<file path="config.mk">
export PLATFORM = ihp-sg13g2
export DESIGN_NAME = enose_window_sched
export DESIGN_NICKNAME = d
export VERILOG_FILES = /design/src/rtl/enose_window_sched.sv
export SDC_FILE = /design/constraint.sdc
export NUM_CORES = 1
export LEC_CHECK = 0
export BUFFER_PORTS_ARGS = -buffer_cell sg13g2_buf_2
export CORE_ASPECT_RATIO = 1.2
export CORE_MARGIN = 20
export CORE_UTILIZATION = 37
export DETAILED_ROUTE_END_ITERATION = 7
export PLACE_DENSITY = 0.63
export SLEW_MARGIN = 20
export SYNTH_ARGS = -nofsm -noshare
export SYNTH_HDL_FRONTEND = slang
export SYNTH_SLANG_ARGS = --single-unit
export TNS_END_PERCENT = 1
</file>
<file path="constraint.sdc">
create_clock -name clk -period 1.4 [get_ports clk]
set_input_delay 0.14 -clock clk [delete_from_list [all_inputs] [get_ports clk]]
set_output_delay 0.14 -clock clk [all_outputs]
set_load 0.02 [all_outputs]
</file>
<file path="src/rtl/enose_window_sched.sv">
// enose_window_sched
//   Window scheduler between the spike encoder and the SNN inference core.
//   Incoming spike masks are buffered in a FIFO. Each window clears the core,
//   waits a short gap, starts the core, streams L masks over AXI-Stream with
//   TLAST on the final beat, then waits for the core's DONE and captures its class.
//
// Ports
//   clk, rst                      clock, synchronous active-high reset
//   enable                        1 = keep scheduling windows
//   window_len[6:0]               words per window (0 -> 1, >WLEN_MAX -> WLEN_MAX)
//   mask_in, mask_valid           encoder push interface
//   core_rst, core_start          1-cycle core control pulses
//   m_axis_tdata/tvalid/tready/tlast  mask stream to the core
//   core_done, core_class         core completion status and result
//   result_valid, result_class    1-cycle result pulse and last class
//   win_count                     completed windows (wraps)
//   busy                          FSM not idle
//   overflow, timeout_err         sticky error flags
module enose_window_sched #(
   parameter int unsigned N_IN        = 12,
   parameter int unsigned FIFO_DEPTH  = 16,
   parameter int unsigned WLEN_MAX    = 64,
   parameter int unsigned GAP_CYC     = 3,
   parameter int unsigned TIMEOUT_CYC = 65535
) (
   input  logic            clk,
   input  logic            rst,
   input  logic            enable,
   input  logic [6:0]      window_len,
   input  logic [N_IN-1:0] mask_in,
   input  logic            mask_valid,
   output logic            core_rst,
   output logic            core_start,
   output logic [31:0]     m_axis_tdata,
   output logic            m_axis_tvalid,
   input  logic            m_axis_tready,
   output logic            m_axis_tlast,
   input  logic            core_done,
   input  logic [1:0]      core_class,
   output logic            result_valid,
   output logic [1:0]      result_class,
   output logic [15:0]     win_count,
   output logic            busy,
   output logic            overflow,
   output logic            timeout_err
);

   localparam int unsigned AW = $clog2(FIFO_DEPTH);
   localparam int unsigned CW = $clog2(TIMEOUT_CYC + 1);

   typedef enum logic [2:0] {
      S_IDLE, S_CLR, S_GAP, S_START, S_STREAM, S_WAIT, S_RESULT
   } state_t;

   state_t            state_q, state_d;
   logic [N_IN-1:0]   mem_q [FIFO_DEPTH];
   logic [N_IN-1:0]   mem_d [FIFO_DEPTH];
   logic [AW-1:0]     wr_ptr_q, wr_ptr_d;
   logic [AW-1:0]     rd_ptr_q, rd_ptr_d;
   logic [AW:0]       count_q, count_d;
   logic [6:0]        len_q, len_d;
   logic [6:0]        beat_q, beat_d;
   logic [CW-1:0]     cyc_q, cyc_d;
   logic              core_rst_q, core_rst_d;
   logic              core_start_q, core_start_d;
   logic              result_valid_q, result_valid_d;
   logic [1:0]        result_class_q, result_class_d;
   logic [15:0]       win_count_q, win_count_d;
   logic              busy_q, busy_d;
   logic              overflow_q, overflow_d;
   logic              timeout_err_q, timeout_err_d;

   logic              fifo_empty, fifo_full;
   logic              tvalid, pop, push;
   logic [6:0]        len_eff;

   assign fifo_empty = (count_q == '0);
   assign fifo_full  = (count_q == (AW+1)'(FIFO_DEPTH));

   // tvalid derives from flops only; in STREAM the FIFO can only shrink via a
   // handshake, so a raised tvalid cannot fall before it is accepted.
   assign tvalid = (state_q == S_STREAM) && !fifo_empty;
   assign pop    = tvalid && m_axis_tready;
   // A push into a full FIFO still lands when a pop frees a slot this cycle.
   assign push   = mask_valid && (!fifo_full || pop);

   always_comb begin
      if (window_len == 7'd0) begin
         len_eff = 7'd1;
      end else if (32'(window_len) > WLEN_MAX) begin
         len_eff = 7'(WLEN_MAX);
      end else begin
         len_eff = window_len;
      end
   end

   always_comb begin
      mem_d      = mem_q;
      wr_ptr_d   = wr_ptr_q;
      rd_ptr_d   = rd_ptr_q;
      count_d    = count_q;
      overflow_d = overflow_q | (mask_valid & ~push);
      if (push) begin
         mem_d[wr_ptr_q] = mask_in;
         wr_ptr_d        = wr_ptr_q + AW'(1);
      end
      if (pop) begin
         rd_ptr_d = rd_ptr_q + AW'(1);
      end
      case ({push, pop})
         2'b10:   count_d = count_q + (AW+1)'(1);
         2'b01:   count_d = count_q - (AW+1)'(1);
         default: count_d = count_q;
      endcase
   end

   always_comb begin
      state_d        = state_q;
      len_d          = len_q;
      beat_d         = beat_q;
      cyc_d          = cyc_q;
      result_class_d = result_class_q;
      win_count_d    = win_count_q;
      timeout_err_d  = timeout_err_q;

      case (state_q)
         S_IDLE: begin
            if (enable) begin
               state_d = S_CLR;
               len_d   = len_eff;
            end
         end
         S_CLR: begin
            state_d = S_GAP;
            cyc_d   = '0;
         end
         S_GAP: begin
            if (cyc_q == CW'(GAP_CYC - 1)) begin
               state_d = S_START;
            end else begin
               cyc_d = cyc_q + CW'(1);
            end
         end
         S_START: begin
            state_d = S_STREAM;
            beat_d  = '0;
         end
         S_STREAM: begin
            if (pop) begin
               if (beat_q == len_q - 7'd1) begin
                  state_d = S_WAIT;
                  cyc_d   = '0;
               end else begin
                  beat_d = beat_q + 7'd1;
               end
            end
         end
         S_WAIT: begin
            if (core_done) begin
               state_d        = S_RESULT;
               result_class_d = core_class;
               win_count_d    = win_count_q + 16'd1;
            end else if (cyc_q == CW'(TIMEOUT_CYC - 1)) begin
               state_d       = S_IDLE;
               timeout_err_d = 1'b1;
            end else begin
               cyc_d = cyc_q + CW'(1);
            end
         end
         S_RESULT: begin
            state_d = S_IDLE;
         end
         default: begin
            state_d = S_IDLE;
         end
      endcase

      // Pulse outputs are registered from the next state so they line up
      // exactly with the cycle spent in the corresponding state.
      core_rst_d     = (state_d == S_CLR);
      core_start_d   = (state_d == S_START);
      result_valid_d = (state_d == S_RESULT);
      busy_d         = (state_d != S_IDLE);
   end

   always_ff @(posedge clk) begin
      if (rst) begin
         state_q        <= S_IDLE;
         wr_ptr_q       <= '0;
         rd_ptr_q       <= '0;
         count_q        <= '0;
         len_q          <= '0;
         beat_q         <= '0;
         cyc_q          <= '0;
         core_rst_q     <= 1'b0;
         core_start_q   <= 1'b0;
         result_valid_q <= 1'b0;
         result_class_q <= '0;
         win_count_q    <= '0;
         busy_q         <= 1'b0;
         overflow_q     <= 1'b0;
         timeout_err_q  <= 1'b0;
      end else begin
         state_q        <= state_d;
         wr_ptr_q       <= wr_ptr_d;
         rd_ptr_q       <= rd_ptr_d;
         count_q        <= count_d;
         len_q          <= len_d;
         beat_q         <= beat_d;
         cyc_q          <= cyc_d;
         core_rst_q     <= core_rst_d;
         core_start_q   <= core_start_d;
         result_valid_q <= result_valid_d;
         result_class_q <= result_class_d;
         win_count_q    <= win_count_d;
         busy_q         <= busy_d;
         overflow_q     <= overflow_d;
         timeout_err_q  <= timeout_err_d;
      end
      mem_q <= mem_d;
   end

   assign core_rst      = core_rst_q;
   assign core_start    = core_start_q;
   assign m_axis_tvalid = tvalid;
   assign m_axis_tdata  = tvalid ? 32'(mem_q[rd_ptr_q]) : '0;
   assign m_axis_tlast  = tvalid && (beat_q == len_q - 7'd1);
   assign result_valid  = result_valid_q;
   assign result_class  = result_class_q;
   assign win_count     = win_count_q;
   assign busy          = busy_q;
   assign overflow      = overflow_q;
   assign timeout_err   = timeout_err_q;

endmodule

</file>
== After elaboration in Yosys (flattened, before gate mapping) ==
Cells that the tools add are included.
Word-level totals
  flip-flop bits (word level): 262
  latch bits: 0
  bits in writable memories: 0
  memory bits (read-only): 0
  bits of input ports: 27
  output and inout port bits: 58
  word-level logic and storage cells: 115
  memories: 0
Cells by class
  add/subtract/negate cells: 8
  multiply operators: 0
  divide/modulo/power cells: 0
  magnitude comparators: 4
  equality and inequality tests: 20
  shift operators: 0
  mux-type cells: 26
  bitwise operators: 6
  reductions and logical operators: 20
Operator list (number)
  192-bit bitwise mux: 1
  16-bit 2-to-1 mux: 5
  16-bit one-hot mux with 4 select lines: 1
  12-bit binary-select mux with 4-bit select: 1
  12-bit demux with 4-bit select: 1
  12-bit 2-to-1 mux: 4
  16-bit by 1-bit adder with 16-bit output, second input constant: 2
  7-bit 2-to-1 mux: 4
  3-bit 2-to-1 mux: 6
  3-bit one-hot mux with 6 select lines: 1
  16-bit == test, second input constant: 1
  16-bit by 2-bit == test with 1-bit output, second input constant: 1
  7-bit one-hot mux with 2 select lines: 1
  5-bit >= comparator, second input constant: 2
  2-bit inequality test, second input constant: 5
  4-bit NOT with 5-bit output: 2
  5-bit one-hot mux with 2 select lines: 1
  3-bit by 2-bit == test with 1-bit output, second input constant: 3
  3-bit == test, second input constant: 3
  4-bit by 1-bit adder with 4-bit output, second input constant: 2
  7-bit by 1-bit adder with 7-bit output, second input constant: 1
  7-bit == test: 1
  7-bit greater-than comparator, second input constant: 1
  7-bit logical NOT: 1
  other kinds (23): 33

== Depth between registers and ports, before layout ==
Gate-level depths: netlist (run 1).
  depth after elaboration: 9
  depth in mapped cells: 12
  mapped depth without buffers: 7

== Worst setup path before layout (run 1) ==
OpenSTA, ideal clock, no wires.
  path kind: register to register
  start point: register state_q[1]
  end point: register win_count_q[15], in the netlist win_count[15]
  setup time: 0.122 ns
  arrival time: 1.314 ns
  required time: 1.278 ns
  slack: -0.036 ns
  stages on the path, launching flop included: 11
  path buffers: 3
  clock period less this slack: 1.436 ns
  cell sequence: dfrbpq_1 -> buf_16 -> nand2b_1 -> buf_2 -> nor3_2 -> and4_1 -> buf_2 -> and4_1 -> nand3_1 -> xor2_1 -> nor2_1
Between the ends
  longest elaborated chain between the ends: 2
RTL lines
  from (decl): RTL line 55  | state_t state_q, state_d;
  from (signal assigned): RTL line 204  | state_q <= state_d;
  3-bit == test: RTL line 126  | case (state_q)
  2-bit AND reduction (no line)
  to (signal assigned): RTL line 215  | win_count_q <= win_count_d;
  to (decl): RTL line 68  | logic [15:0] win_count_q, win_count_d;
Every way passes these cells.
A chain may end at the register's enable or synchronous reset.

== Worst setup path after layout (run 1) ==
  start point: register rd_ptr_q[0]
  end point: output m_axis_tdata[10]
Between the ends
  longest elaborated chain between the ends: 5
RTL lines
  from (decl): RTL line 59  | logic [AW-1:0] rd_ptr_q, rd_ptr_d;
  from (signal assigned): RTL line 206  | rd_ptr_q <= rd_ptr_d;
  4-bit NOT with 5-bit output (not written as such): RTL line 226  | assign m_axis_tdata = tvalid ? 32'(mem_q[rd_ptr_q]) : '0;
  12-bit binary-select mux with 4-bit select: RTL line 226
  12-bit 2-to-1 mux (not written as such) (2 in series): RTL line 226
  12-bit 2-to-1 mux: RTL line 226
  to (decl): RTL line 34  | output logic [31:0] m_axis_tdata,
Every way passes these cells. The select of a mux whose other input is x is not followed.

==> flow_summary.yaml, run 1 <==
outcome:
  status: "finished, violations left"
  violations: "setup timing"
die:
  taps: 0
  start_util: 0.378
  fp.dieW_um: 271
  ios: 85
  placementRows: 72
  die_area_um2: 86100
  fp.dieH_um: 317
  coreArea_um2: 62800
synthesis:
  synth_cell_types: 40
  synth_seq_cells: 262
  synth_cells: 1038
  avgSynthCellArea_um2: 22.9
  synth_ff_type: "dfrbpq_1"
  yosys_warnings: 1
  syn-cell-area_um2: 23700
  ys_seq_area_frac: 0.541
worst_setup_path:
  crit_path_top_delay_cell: "mux4_1"
  cp-end-kind: "output pin"
  regToRegEndpoint: "cyc_q[5]$_SDFFE_PP0P_"
  ff2ff_setup_slack_ps: -60
  crit_type: "reg2out"
  path_max_fanout: 8
  cp-start-kind: "flop"
  r2r_cells: 11
  critical-path-max-stage-delay_ps: 250
  arrival_ps: 1380
  worstPathRequired_ps: 1260
  crit_chain: "buf_8 > buf_8 > mux4_1 > mux4_1 > nor2b_2 > buf_2"
  critPathLaunch: "rd_ptr_q[0]$_SDFFE_PP0P_"
  reg2reg_from: "len_q[1]$_SDFFE_PP0P_"
  crit_end: "m_axis_tdata[10]"
power:
  clkPwrFrac: 0.359
  power_leakage_uw: 2.31
  switching_power_uw: 3030
  ir_worst_vdd_mv: 8.31
  seq_power_share: 0.579
  swShare: 0.157
  finalPower_uw: 19300
  pwr_density_cell_nw_per_um2: 659
  p_int_uw: 16200
  comb_power_share: 0.063
clocking:
  path_clk_slew_ps: 30
  h-tree-depth: 3
  cts-root-buf: "buf_8"
  clock-sinks: 262
  cts_tree: "built"
  insertion_delay_ps: 310
  cts_buffer_depth: 3
  cts_buffers: 42
finish:
  final_layout_size_suffix_gt1_frac: 0.156
  utilization: 0.466
  syn_to_final_growth_pct: 23.3
  nets: 1505
  num-fill-cells: 3485
  regArea_um2: 12800
  multiInputGateArea_um2: 9540
  antennaDiodeCount: 0
sta:
  fmax_mhz: 658
  period_share: 1.08
  drv_fanout: 0
  fin_hold_ws_ps: 30.4
  slew_headroom: 0.893
  slew_violations: 0
  rsz0062_at_grt: "true"
  tightest_slew_ps: 267
  fin_tns_setup_ps: -2100
  setup_slack_ps: -119
  final-hold-violation-count: 0
  min_period_ps: 1520
  setup_viol: 65
  worst_clock_skew_ps: 9.24
global_route:
  grt_pass1_vias: 8967
  gr-total-overflow: 0
  antenna_found_initial: 0
  track_usage: 0.0642
  grt_pass1_wl_um: 64800
  grt_start_max_net_pins: 9
run:
  maxCapViolations: 0
route:
  vias: 8333
  drt-pass1-iter-count: 4
  drt_wl_total_um: 42200
  routedWlPerCell_um: 28.4
  drtAntennaViolNets: 0
  dr.first_iter.drc_count: 286
  viasPerCell: 5.62
  drcViolationCount: 0
placed_design:
  dp_hpwl_um: 31900
  gp_congestion: 0.489
  port_buffers: 64
worst_hold_path:
  hold_class: "in2reg"
## cells in the mapped netlist (6+ instances only)
cell type	count	share of area
mux4_1	60	0.096
xor2_1	20	0.012
and2_1	11	0.0042
o21ai_1	33	0.013
dfrbpq_1	262	0.54
buf_1	90	0.028
nand3b_1	10	0.0054
nor2_1	71	0.022
xnor2_1	16	0.0098
mux2_1	195	0.15
buf_4	14	0.0086
buf_8	8	0.0080
nand3_1	20	0.0076
nand2b_1	9	0.0034
nand2_1	34	0.010
a21oi_1	44	0.017
nand4_1	18	0.0083
nor4_1	6	0.0028
buf_2	14	0.0054
inv_1	16	0.0037
nor3_1	14	0.0054
nor2b_1	25	0.0096
## how the worst min path moves through the flow
| stage | start | to | slack, ps | cells after the start |
|---|---|---|---|---|
| finish | window_len[2] | len_q[2]$_SDFFE_PP0P_ | 30 | 3 |
| global placement | timeout_err$_SDFFE_PP0P_ | timeout_err$_SDFFE_PP0P_ | 280 | 2 |
| CTS | window_len[2] | len_q[2]$_SDFFE_PP0P_ | 0.5 | 3 |
| global route | window_len[2] | len_q[2]$_SDFFE_PP0P_ | 3 | 3 |
| floorplan | core_class[0] | result_class[0]$_SDFFE_PP0P_ | 250 | 2 |
| detailed placement | timeout_err$_SDFFE_PP0P_ | timeout_err$_SDFFE_PP0P_ | 280 | 2 |
## power groups by stage
stage	clock network (µW)	logic (µW)	registers [µW]
global placement	0	1130	11200
floorplan	0	962	11100
detailed placement	0	1150	11200
global route	7280	1330	11200
CTS	7020	1190	11200
finish	6910	1210	11200
## metal layers
metal	vias to the layer above	routed length (µm)	GRT usage
Metal5	-	0	0
Metal4	0	473	0.00128
Metal3	71	18300	0.102
Metal2	3736	23400	0.158
Metal1	4526	-	-
## cells in the final DEF (no fill, tap or decap), types with 16 or more instances in the layout
master,netlist,routed
inv_1,16,16
xor2_1,20,20
o21ai_1,33,33
nand3_1,20,20
tiehi,1,262
xnor2_1,16,16
buf_2,14,84
tielo,1,20
a21oi_1,44,44
nand2_1,34,33
nand4_1,18,18
buf_16,3,43
buf_8,8,37
mux4_1,60,60
buf_4,14,24
nor2_1,71,68
mux2_1,195,195
buf_1,90,104
nor2b_1,25,20
dfrbpq_1,262,257
## state kept, by name, summed over array words and instances (netlist names), 3 cells and up
name / flops
win_count: 16
count_q: 5
rd_ptr_q: 4
mem_q: 192
cyc_q: 16
len_q: 7
state_q: 3
beat_q: 7
wr_ptr_q: 4
## cell families after synthesis
family,Yosys count,synth area share
compound gates,83,0.0325
xor+xnor,36,0.0220
buf+inv,146,0.0591
flops,262,0.541
mux,255,0.246
other cells,2,0.000612
simple gates,254,0.0992
## repair_timing
item / CTS / global route
hold buffers: 2 / 0
setup buffers: 7 / 1
pin swaps: 15 / 18
endpoints found under the setup margin: 106 / 238
gates resized for setup: 34 / 22
hold endpoints to repair: 2 / 0
## per-stage QoR
step | worst slack [ps] | area, µm² | std cells
floorplan | -35.4 | 25800 | 1318
global placement | -78.0 | 26800 | 1424
detailed placement | -74.5 | 26800 | 1424
CTS | -186 | 29100 | 1483
global route | -251 | 29300 | 1484
finish | -119 | 29300 | 1484
## critical path: cells and delay by family, from the launching register on
| kind | cells | cell delay (ps) |
|---|---|---|
| buffers and inverters | 3 | 330 |
| AND/OR/NAND/NOR | 1 | 90 |
| multiplexers | 2 | 450 |
| flip-flops | 1 | 200 |
## area by class of cell
type / count / share of cell area
clock buffer: 49 / 0.0693
clock inverter: 1 / 0.000248
inverter: 17 / 0.00323
multi-input combinational: 628 / 0.326
sequential: 262 / 0.439
tie: 282 / 0.0700
timing repair buffer: 245 / 0.0921
(Power assumes the default switching activity.)
==> run 2, diff against run 1 <==
--- a/config.mk
+++ b/config.mk
@@ -11,6 +11,7 @@
 export CORE_UTILIZATION = 37
 export DETAILED_ROUTE_END_ITERATION = 7
 export PLACE_DENSITY = 0.63
+export RECOVER_POWER = 25
 export SLEW_MARGIN = 20
 export SYNTH_ARGS = -nofsm -noshare
 export SYNTH_HDL_FRONTEND = slang
==> run 2 against run 1 <==
Setup slack barely moved. Flip-flop and latch count unchanged. The run still ends with setup timing unresolved. Largest cell class unchanged. Largest power group unchanged. Highest routed layer unchanged. Maximum frequency hardly changed. First-iteration DRC count decreased by 1.0%. Sequential share of layout area is essentially flat. Die area did not move. Register-to-register slack hardly changed. Utilization about the same. Clock power is essentially flat. Hold slack better by 0.68 ps. Total power hardly changed.
==> flow_summary.yaml, run 2 (synthesis gave the netlist of run 1 again) <==
route:
  routedWlPerCell_um: 28.4
  vias: 8344
  dr.first_iter.drc_count: 283
  viasPerCell: 5.62
  metal2Wirelength_um: 23400
  wl_metal4_um: 444
  drcViolationCount: 0
  drt-pass1-iter-count: 4
  drtAntennaViolNets: 0
  drt_wl_total_um: 42200
  metal3WireLength_um: 18300
finish:
  num-fill-cells: 3499
  syn_to_final_growth_pct: 23.2
  largest_register_ffs: 192
  regMostFlops: "mem_q"
  layout_common_cells: "262 x tiehi, 257 x dfrbpq_1, 195 x mux2_1"
  final_area_um2: 29200
  nets: 1505
  multiInputGateArea_um2: 9540
  layout_commonest_cell: "tiehi"
  regArea_um2: 12800
  antennaDiodeCount: 0
  final_layout_size_suffix_gt1_frac: 0.145
clocking:
  cts_tree: "built"
  h-tree-depth: 3
  cts-root-buf: "buf_8"
  cts_buffer_depth: 3
  path_clk_slew_ps: 30
  insertion_delay_ps: 310
  cts_buffers: 42
  clock-sinks: 262
die:
  start_util: 0.378
  taps: 0
  ios: 85
  fp.dieW_um: 271
  die_area_um2: 86100
  placementRows: 72
  coreArea_um2: 62800
  fp.dieH_um: 317
run:
  maxCapViolations: 0
sta:
  tightest_slew_ps: 263
  rsz0062_at_grt: "true"
  final-hold-violation-count: 0
  setup_viol: 41
  min_period_ps: 1520
  drv_fanout: 0
  setup_slack_ps: -119
  slew_headroom: 0.895
  worst_clock_skew_ps: 9.20
  fmax_mhz: 658
  fin_hold_ws_ps: 31.1
  period_share: 1.09
  slew_violations: 0
worst_hold_path:
  worstHoldStart: "window_len[2]"
  min_to: "len_q[2]$_SDFFE_PP0P_"
  min_path_cells: 3
  hold_class: "in2reg"
placed_design:
  port_buffers: 64
  dpl-instance-area_um2: 26800
  pre_cts_ws_ps: -74.5
  gp_congestion: 0.489
  dp_hpwl_um: 31900
worst_setup_path:
  worstPathRequired_ps: 1260
  crit_type: "reg2out"
  cp-start-kind: "flop"
  regToRegEndpoint: "cyc_q[5]$_SDFFE_PP0P_"
  cp-end-kind: "output pin"
  ff2ff_setup_slack_ps: -60
  arrival_ps: 1380
  crit_path_top_delay_cell: "mux4_1"
  critPathLaunch: "rd_ptr_q[0]$_SDFFE_PP0P_"
  reg2reg_from: "len_q[1]$_SDFFE_PP0P_"
  critical-path-max-stage-delay_ps: 250
  path_max_fanout: 8
  r2r_cells: 11
  crit_chain: "buf_8 > buf_8 > mux4_1 > mux4_1 > nor2b_2 > buf_2"
global_route:
  antenna_found_initial: 0
  grt_pass1_vias: 8967
  track_usage: 0.0642
  grt_pass1_wl_um: 64800
  gr-total-overflow: 0
  grt_start_max_net_pins: 9
power:
  switching_power_uw: 3040
  power_leakage_uw: 2.30
  swShare: 0.157
  comb_power_share: 0.063
  p_int_uw: 16200
  pwr_density_cell_nw_per_um2: 660
  seq_power_share: 0.579
  clkPwrFrac: 0.359
  ir_worst_vdd_mv: 8.31
  finalPower_uw: 19300
outcome:
  status: "finished, violations left"
  violations: "setup timing"
## run 2: repair_timing
action / 4_1_cts / 5_1_grt
pin swaps: 15 / 18
endpoints found under the setup margin: 106 / 238
hold buffers: 2 / 0
setup buffers: 7 / 1
gates cloned: 0 / 0
gates resized for setup: 34 / 22
endpoints found under the hold margin: 2 / 0
## run 2: metal layers
metal   track usage  part of all wire  vias to the layer above
Metal3        0.102              0.43                       70
Metal1            -                 -                     4527
Metal2        0.158              0.55                     3747
Metal4      0.00128             0.011                        0
Metal5            0                 0                        -
## run 2: final cells by class
class / instances / share of cell area
inverter: 17 / 0.00323
multi-input combinational: 628 / 0.327
clock buffer: 49 / 0.0693
sequential: 262 / 0.439
clock inverter: 1 / 0.000248
tie: 282 / 0.0700
timing repair buffer: 245 / 0.0911
## run 2: worst max-delay path by stage
stage	endpoint	cells after the start
finish	m_axis_tdata[10]	6
global route	m_axis_tlast	8
CTS	m_axis_tdata[0]	6
detailed placement	mem_q[3]$_DFFE_PP_	7
global placement	mem_q[3]$_DFFE_PP_	7
floorplan	mem_q[12]$_DFFE_PP_	11
## run 2: worst max-delay path, delay by kind of cell, from the launching register on
| kind | cells | cell delay [ps] |
|---|---|---|
| muxes | 2 | 450 |
| buffers and inverters | 3 | 330 |
| DFF | 1 | 200 |
| and+or+nand+nor | 1 | 90 |
## run 2: power by group through the flow
stage / combinational, µW / clock, µW / sequential [µW]
after floorplan: 962 / 0 / 11100
after global placement: 1130 / 0 / 11200
after detailed placement: 1150 / 0 / 11200
after CTS: 1190 / 7020 / 11200
after global routing: 1330 / 7280 / 11200
final: 1210 / 6920 / 11200
## run 2: per-stage QoR
step,std cells,TNS [ps],utilization
2_1_floorplan,1318,-944,-
3_3_place_gp,1424,-1110,0.427
3_5_place_dp,1424,-1170,0.427
4_1_cts,1483,-3110,0.464
5_1_grt,1484,-21190,0.465
6_report,1484,-1860,0.465
==> run 3, diff against run 2 <==
--- a/config.mk
+++ b/config.mk
@@ -9,10 +9,10 @@
 export CORE_ASPECT_RATIO = 1.2
 export CORE_MARGIN = 20
 export CORE_UTILIZATION = 37
+export CTS_BUF_LIST = sg13g2_buf_4 sg13g2_buf_8
 export DETAILED_ROUTE_END_ITERATION = 7
 export PLACE_DENSITY = 0.63
 export RECOVER_POWER = 25
-export SLEW_MARGIN = 20
 export SYNTH_ARGS = -nofsm -noshare
 export SYNTH_HDL_FRONTEND = slang
 export SYNTH_SLANG_ARGS = --single-unit
==> run 3 against run 2 <==
The flow still finishes with violations (setup timing). Final cell count did not move. Non-clock buffer count shrank 1. Total power shrank 12%. Utilization decreased by 1.1 points. Combinational power is essentially flat. Sequential power about the same. First-iteration DRC count shrank 2.8%. Setup slack improved by 3.2 ps. Hold slack lost 5.5 ps. Sequential share of layout area is 1.1 points higher.
==> flow_summary.yaml, run 3 (synthesis gave the netlist of run 1 again) <==
outcome:
  status: "finished, violations left"
  violations: "setup timing"
clocking:
  cts_buffer_depth: 3
  cts-root-buf: "buf_8"
  holdBufCountCts: 0
  insertion_delay_ps: 290
  cts_tree: "built"
  cts_buffers: 42
  h-tree-depth: 3
  clock-sinks: 262
  path_clk_slew_ps: 30
finish:
  nets: 1504
  multiInputGateArea_um2: 9550
  largest_register_ffs: 192
  antennaDiodeCount: 0
  final_layout_size_suffix_gt1_frac: 0.146
  layout.cells.non_filler: 1484
  syn_to_final_growth_pct: 20.2
  utilization: 0.454
  layout_common_cells: "262 x tiehi, 257 x dfrbpq_1, 195 x mux2_1"
  regArea_um2: 12800
  layout_commonest_cell: "tiehi"
  regMostFlops: "mem_q"
  num-fill-cells: 3567
global_route:
  grt_start_max_net_pins: 9
  grt_pass1_wl_um: 64700
  gr-total-overflow: 0
  track_usage: 0.0641
  busiest_layer: "Metal2"
  antenna_found_initial: 0
  globalRoutemetal4Util: 0.000937
  grt_util_metal2: 0.160
  grt_pass1_vias: 8931
  use_metal3: 0.101
route:
  drcViolationCount: 0
  drt-pass1-iter-count: 4
  drtAntennaViolNets: 0
  viasPerCell: 5.59
  dr.first_iter.drc_count: 275
  vias: 8290
  metal3WireLength_um: 18300
  routedWlPerCell_um: 28.4
  wl_metal4_um: 387
  metal2Wirelength_um: 23600
  drt_wl_total_um: 42200
sta:
  slew_headroom: 0.891
  worst_clock_skew_ps: 6.68
  setup_viol: 53
  drv_fanout: 0
  setup_slack_ps: -116
  slew_violations: 0
  final-hold-violation-count: 0
  tightest_slew_ps: 273
  period_share: 1.08
  fin_tns_setup_ps: -1740
  rsz0062_at_grt: "true"
  fmax_mhz: 660
  min_period_ps: 1520
die:
  ios: 85
  die_area_um2: 86100
  fp.dieW_um: 271
  placementRows: 72
  coreArea_um2: 62800
  start_util: 0.378
  taps: 0
  fp.dieH_um: 317
worst_setup_path:
  cp-end-kind: "output pin"
  crit_chain: "buf_16 > buf_1 > mux4_1 > mux4_1 > nor2b_1 > buf_2"
  cp-start-kind: "flop"
  regToRegEndpoint: "cyc_q[5]$_SDFFE_PP0P_"
  crit_path_frequent_cell: "mux4_1"
  arrival_ps: 1380
  crit_type: "reg2out"
  crit_path_top_delay_cell: "dfrbpq_2"
  r2r_cells: 11
  path_max_fanout: 8
  worstPathRequired_ps: 1260
  ff2ff_setup_slack_ps: -50
  critical-path-max-stage-delay_ps: 240
  reg2reg_from: "len_q[1]$_SDFFE_PP0P_"
worst_hold_path:
  hold_class: "in2reg"
  min_to: "result_class[1]$_SDFFE_PP0P_"
  worstHoldStart: "core_class[1]"
  min_path_cells: 3
placed_design:
  dp_cells: 1424
  gp_congestion: 0.489
  dp_hpwl_um: 31900
  port_buffers: 64
power:
  power_leakage_uw: 2.32
  pwr_density_cell_nw_per_um2: 592
  clkPwrFrac: 0.269
  p_int_uw: 14200
  comb_power_share: 0.072
  seq_power_share: 0.659
  switching_power_uw: 2690
  ir_worst_vdd_mv: 7.95
  swShare: 0.159
  finalPower_uw: 16900
run:
  maxCapViolations: 0
==> run 3: cell types whose count changed in the layout (fill, tap and decap cells not counted), sizes merged <==
cell and change:
dlygate4sd3 -2, buf +1, inv +1
==> run 3: metal layers <==
metal | vias up | part of all wire
Metal1 | 4519 | -
Metal2 | 3703 | 0.56
Metal3 | 68 | 0.43
Metal4 | 0 | 0.0092
Metal5 | - | 0
==> run 3: power groups by stage <==
stage	sequential (µW)	clock (µW)	combinational [µW]
6_report	11100	4540	1210
5_1_grt	11200	4900	1330
4_1_cts	11100	4620	1200
3_5_place_dp	11200	0	1150
3_3_place_gp	11200	0	1130
2_1_floorplan	11100	0	962
==> run 3: worst max-delay path by stage <==
stage,depth (start not counted),slack [ps],end,start
after floorplan,11,-40,mem_q[12]$_DFFE_PP_,state_q[2]$_SDFF_PP0_
after global placement,7,-80,mem_q[3]$_DFFE_PP_,state_q[2]$_SDFF_PP0_
after detailed placement,7,-70,mem_q[3]$_DFFE_PP_,state_q[2]$_SDFF_PP0_
after CTS,6,-170,m_axis_tdata[0],rd_ptr_q[0]$_SDFFE_PP0P_
after global routing,8,-230,m_axis_tlast,len_q[3]$_SDFFE_PP0P_
final,6,-120,m_axis_tdata[6],rd_ptr_q[0]$_SDFFE_PP0P_
==> run 3: final cells by class <==
class	count	area share
clock buffer	49	0.0405
clock inverter	2	0.000382
inverter	17	0.00331
multi-input combinational	628	0.335
sequential	262	0.451
tie	282	0.0718
timing repair buffer	244	0.0985
==> run 3: what timing repair did <==
| action | in CTS | in global routing |
|---|---|---|
| gates resized for setup | 47 | 19 |
| setup endpoints to repair | 110 | 239 |
| pin swaps | 15 | 18 |
| setup buffers | 7 | 2 |
==> run 3: stage by stage <==
step	hold slack, ps	instance area [µm²]	setup WS (ps)
after floorplan	246	25800	-35.4
after detailed placement	280	26800	-74.5
after CTS	2.01	28400	-170
after global placement	281	26800	-78.0
after global routing	1.83	28500	-232
final	25.5	28500	-116
==> run 3: worst max-delay path, delay by kind of cell (launching register included) <==
kind,cells,cell delay (ps)
multiplexers,2,460
flip-flops,1,240
AND/OR/NAND/NOR,1,90
buffers and inverters,3,300
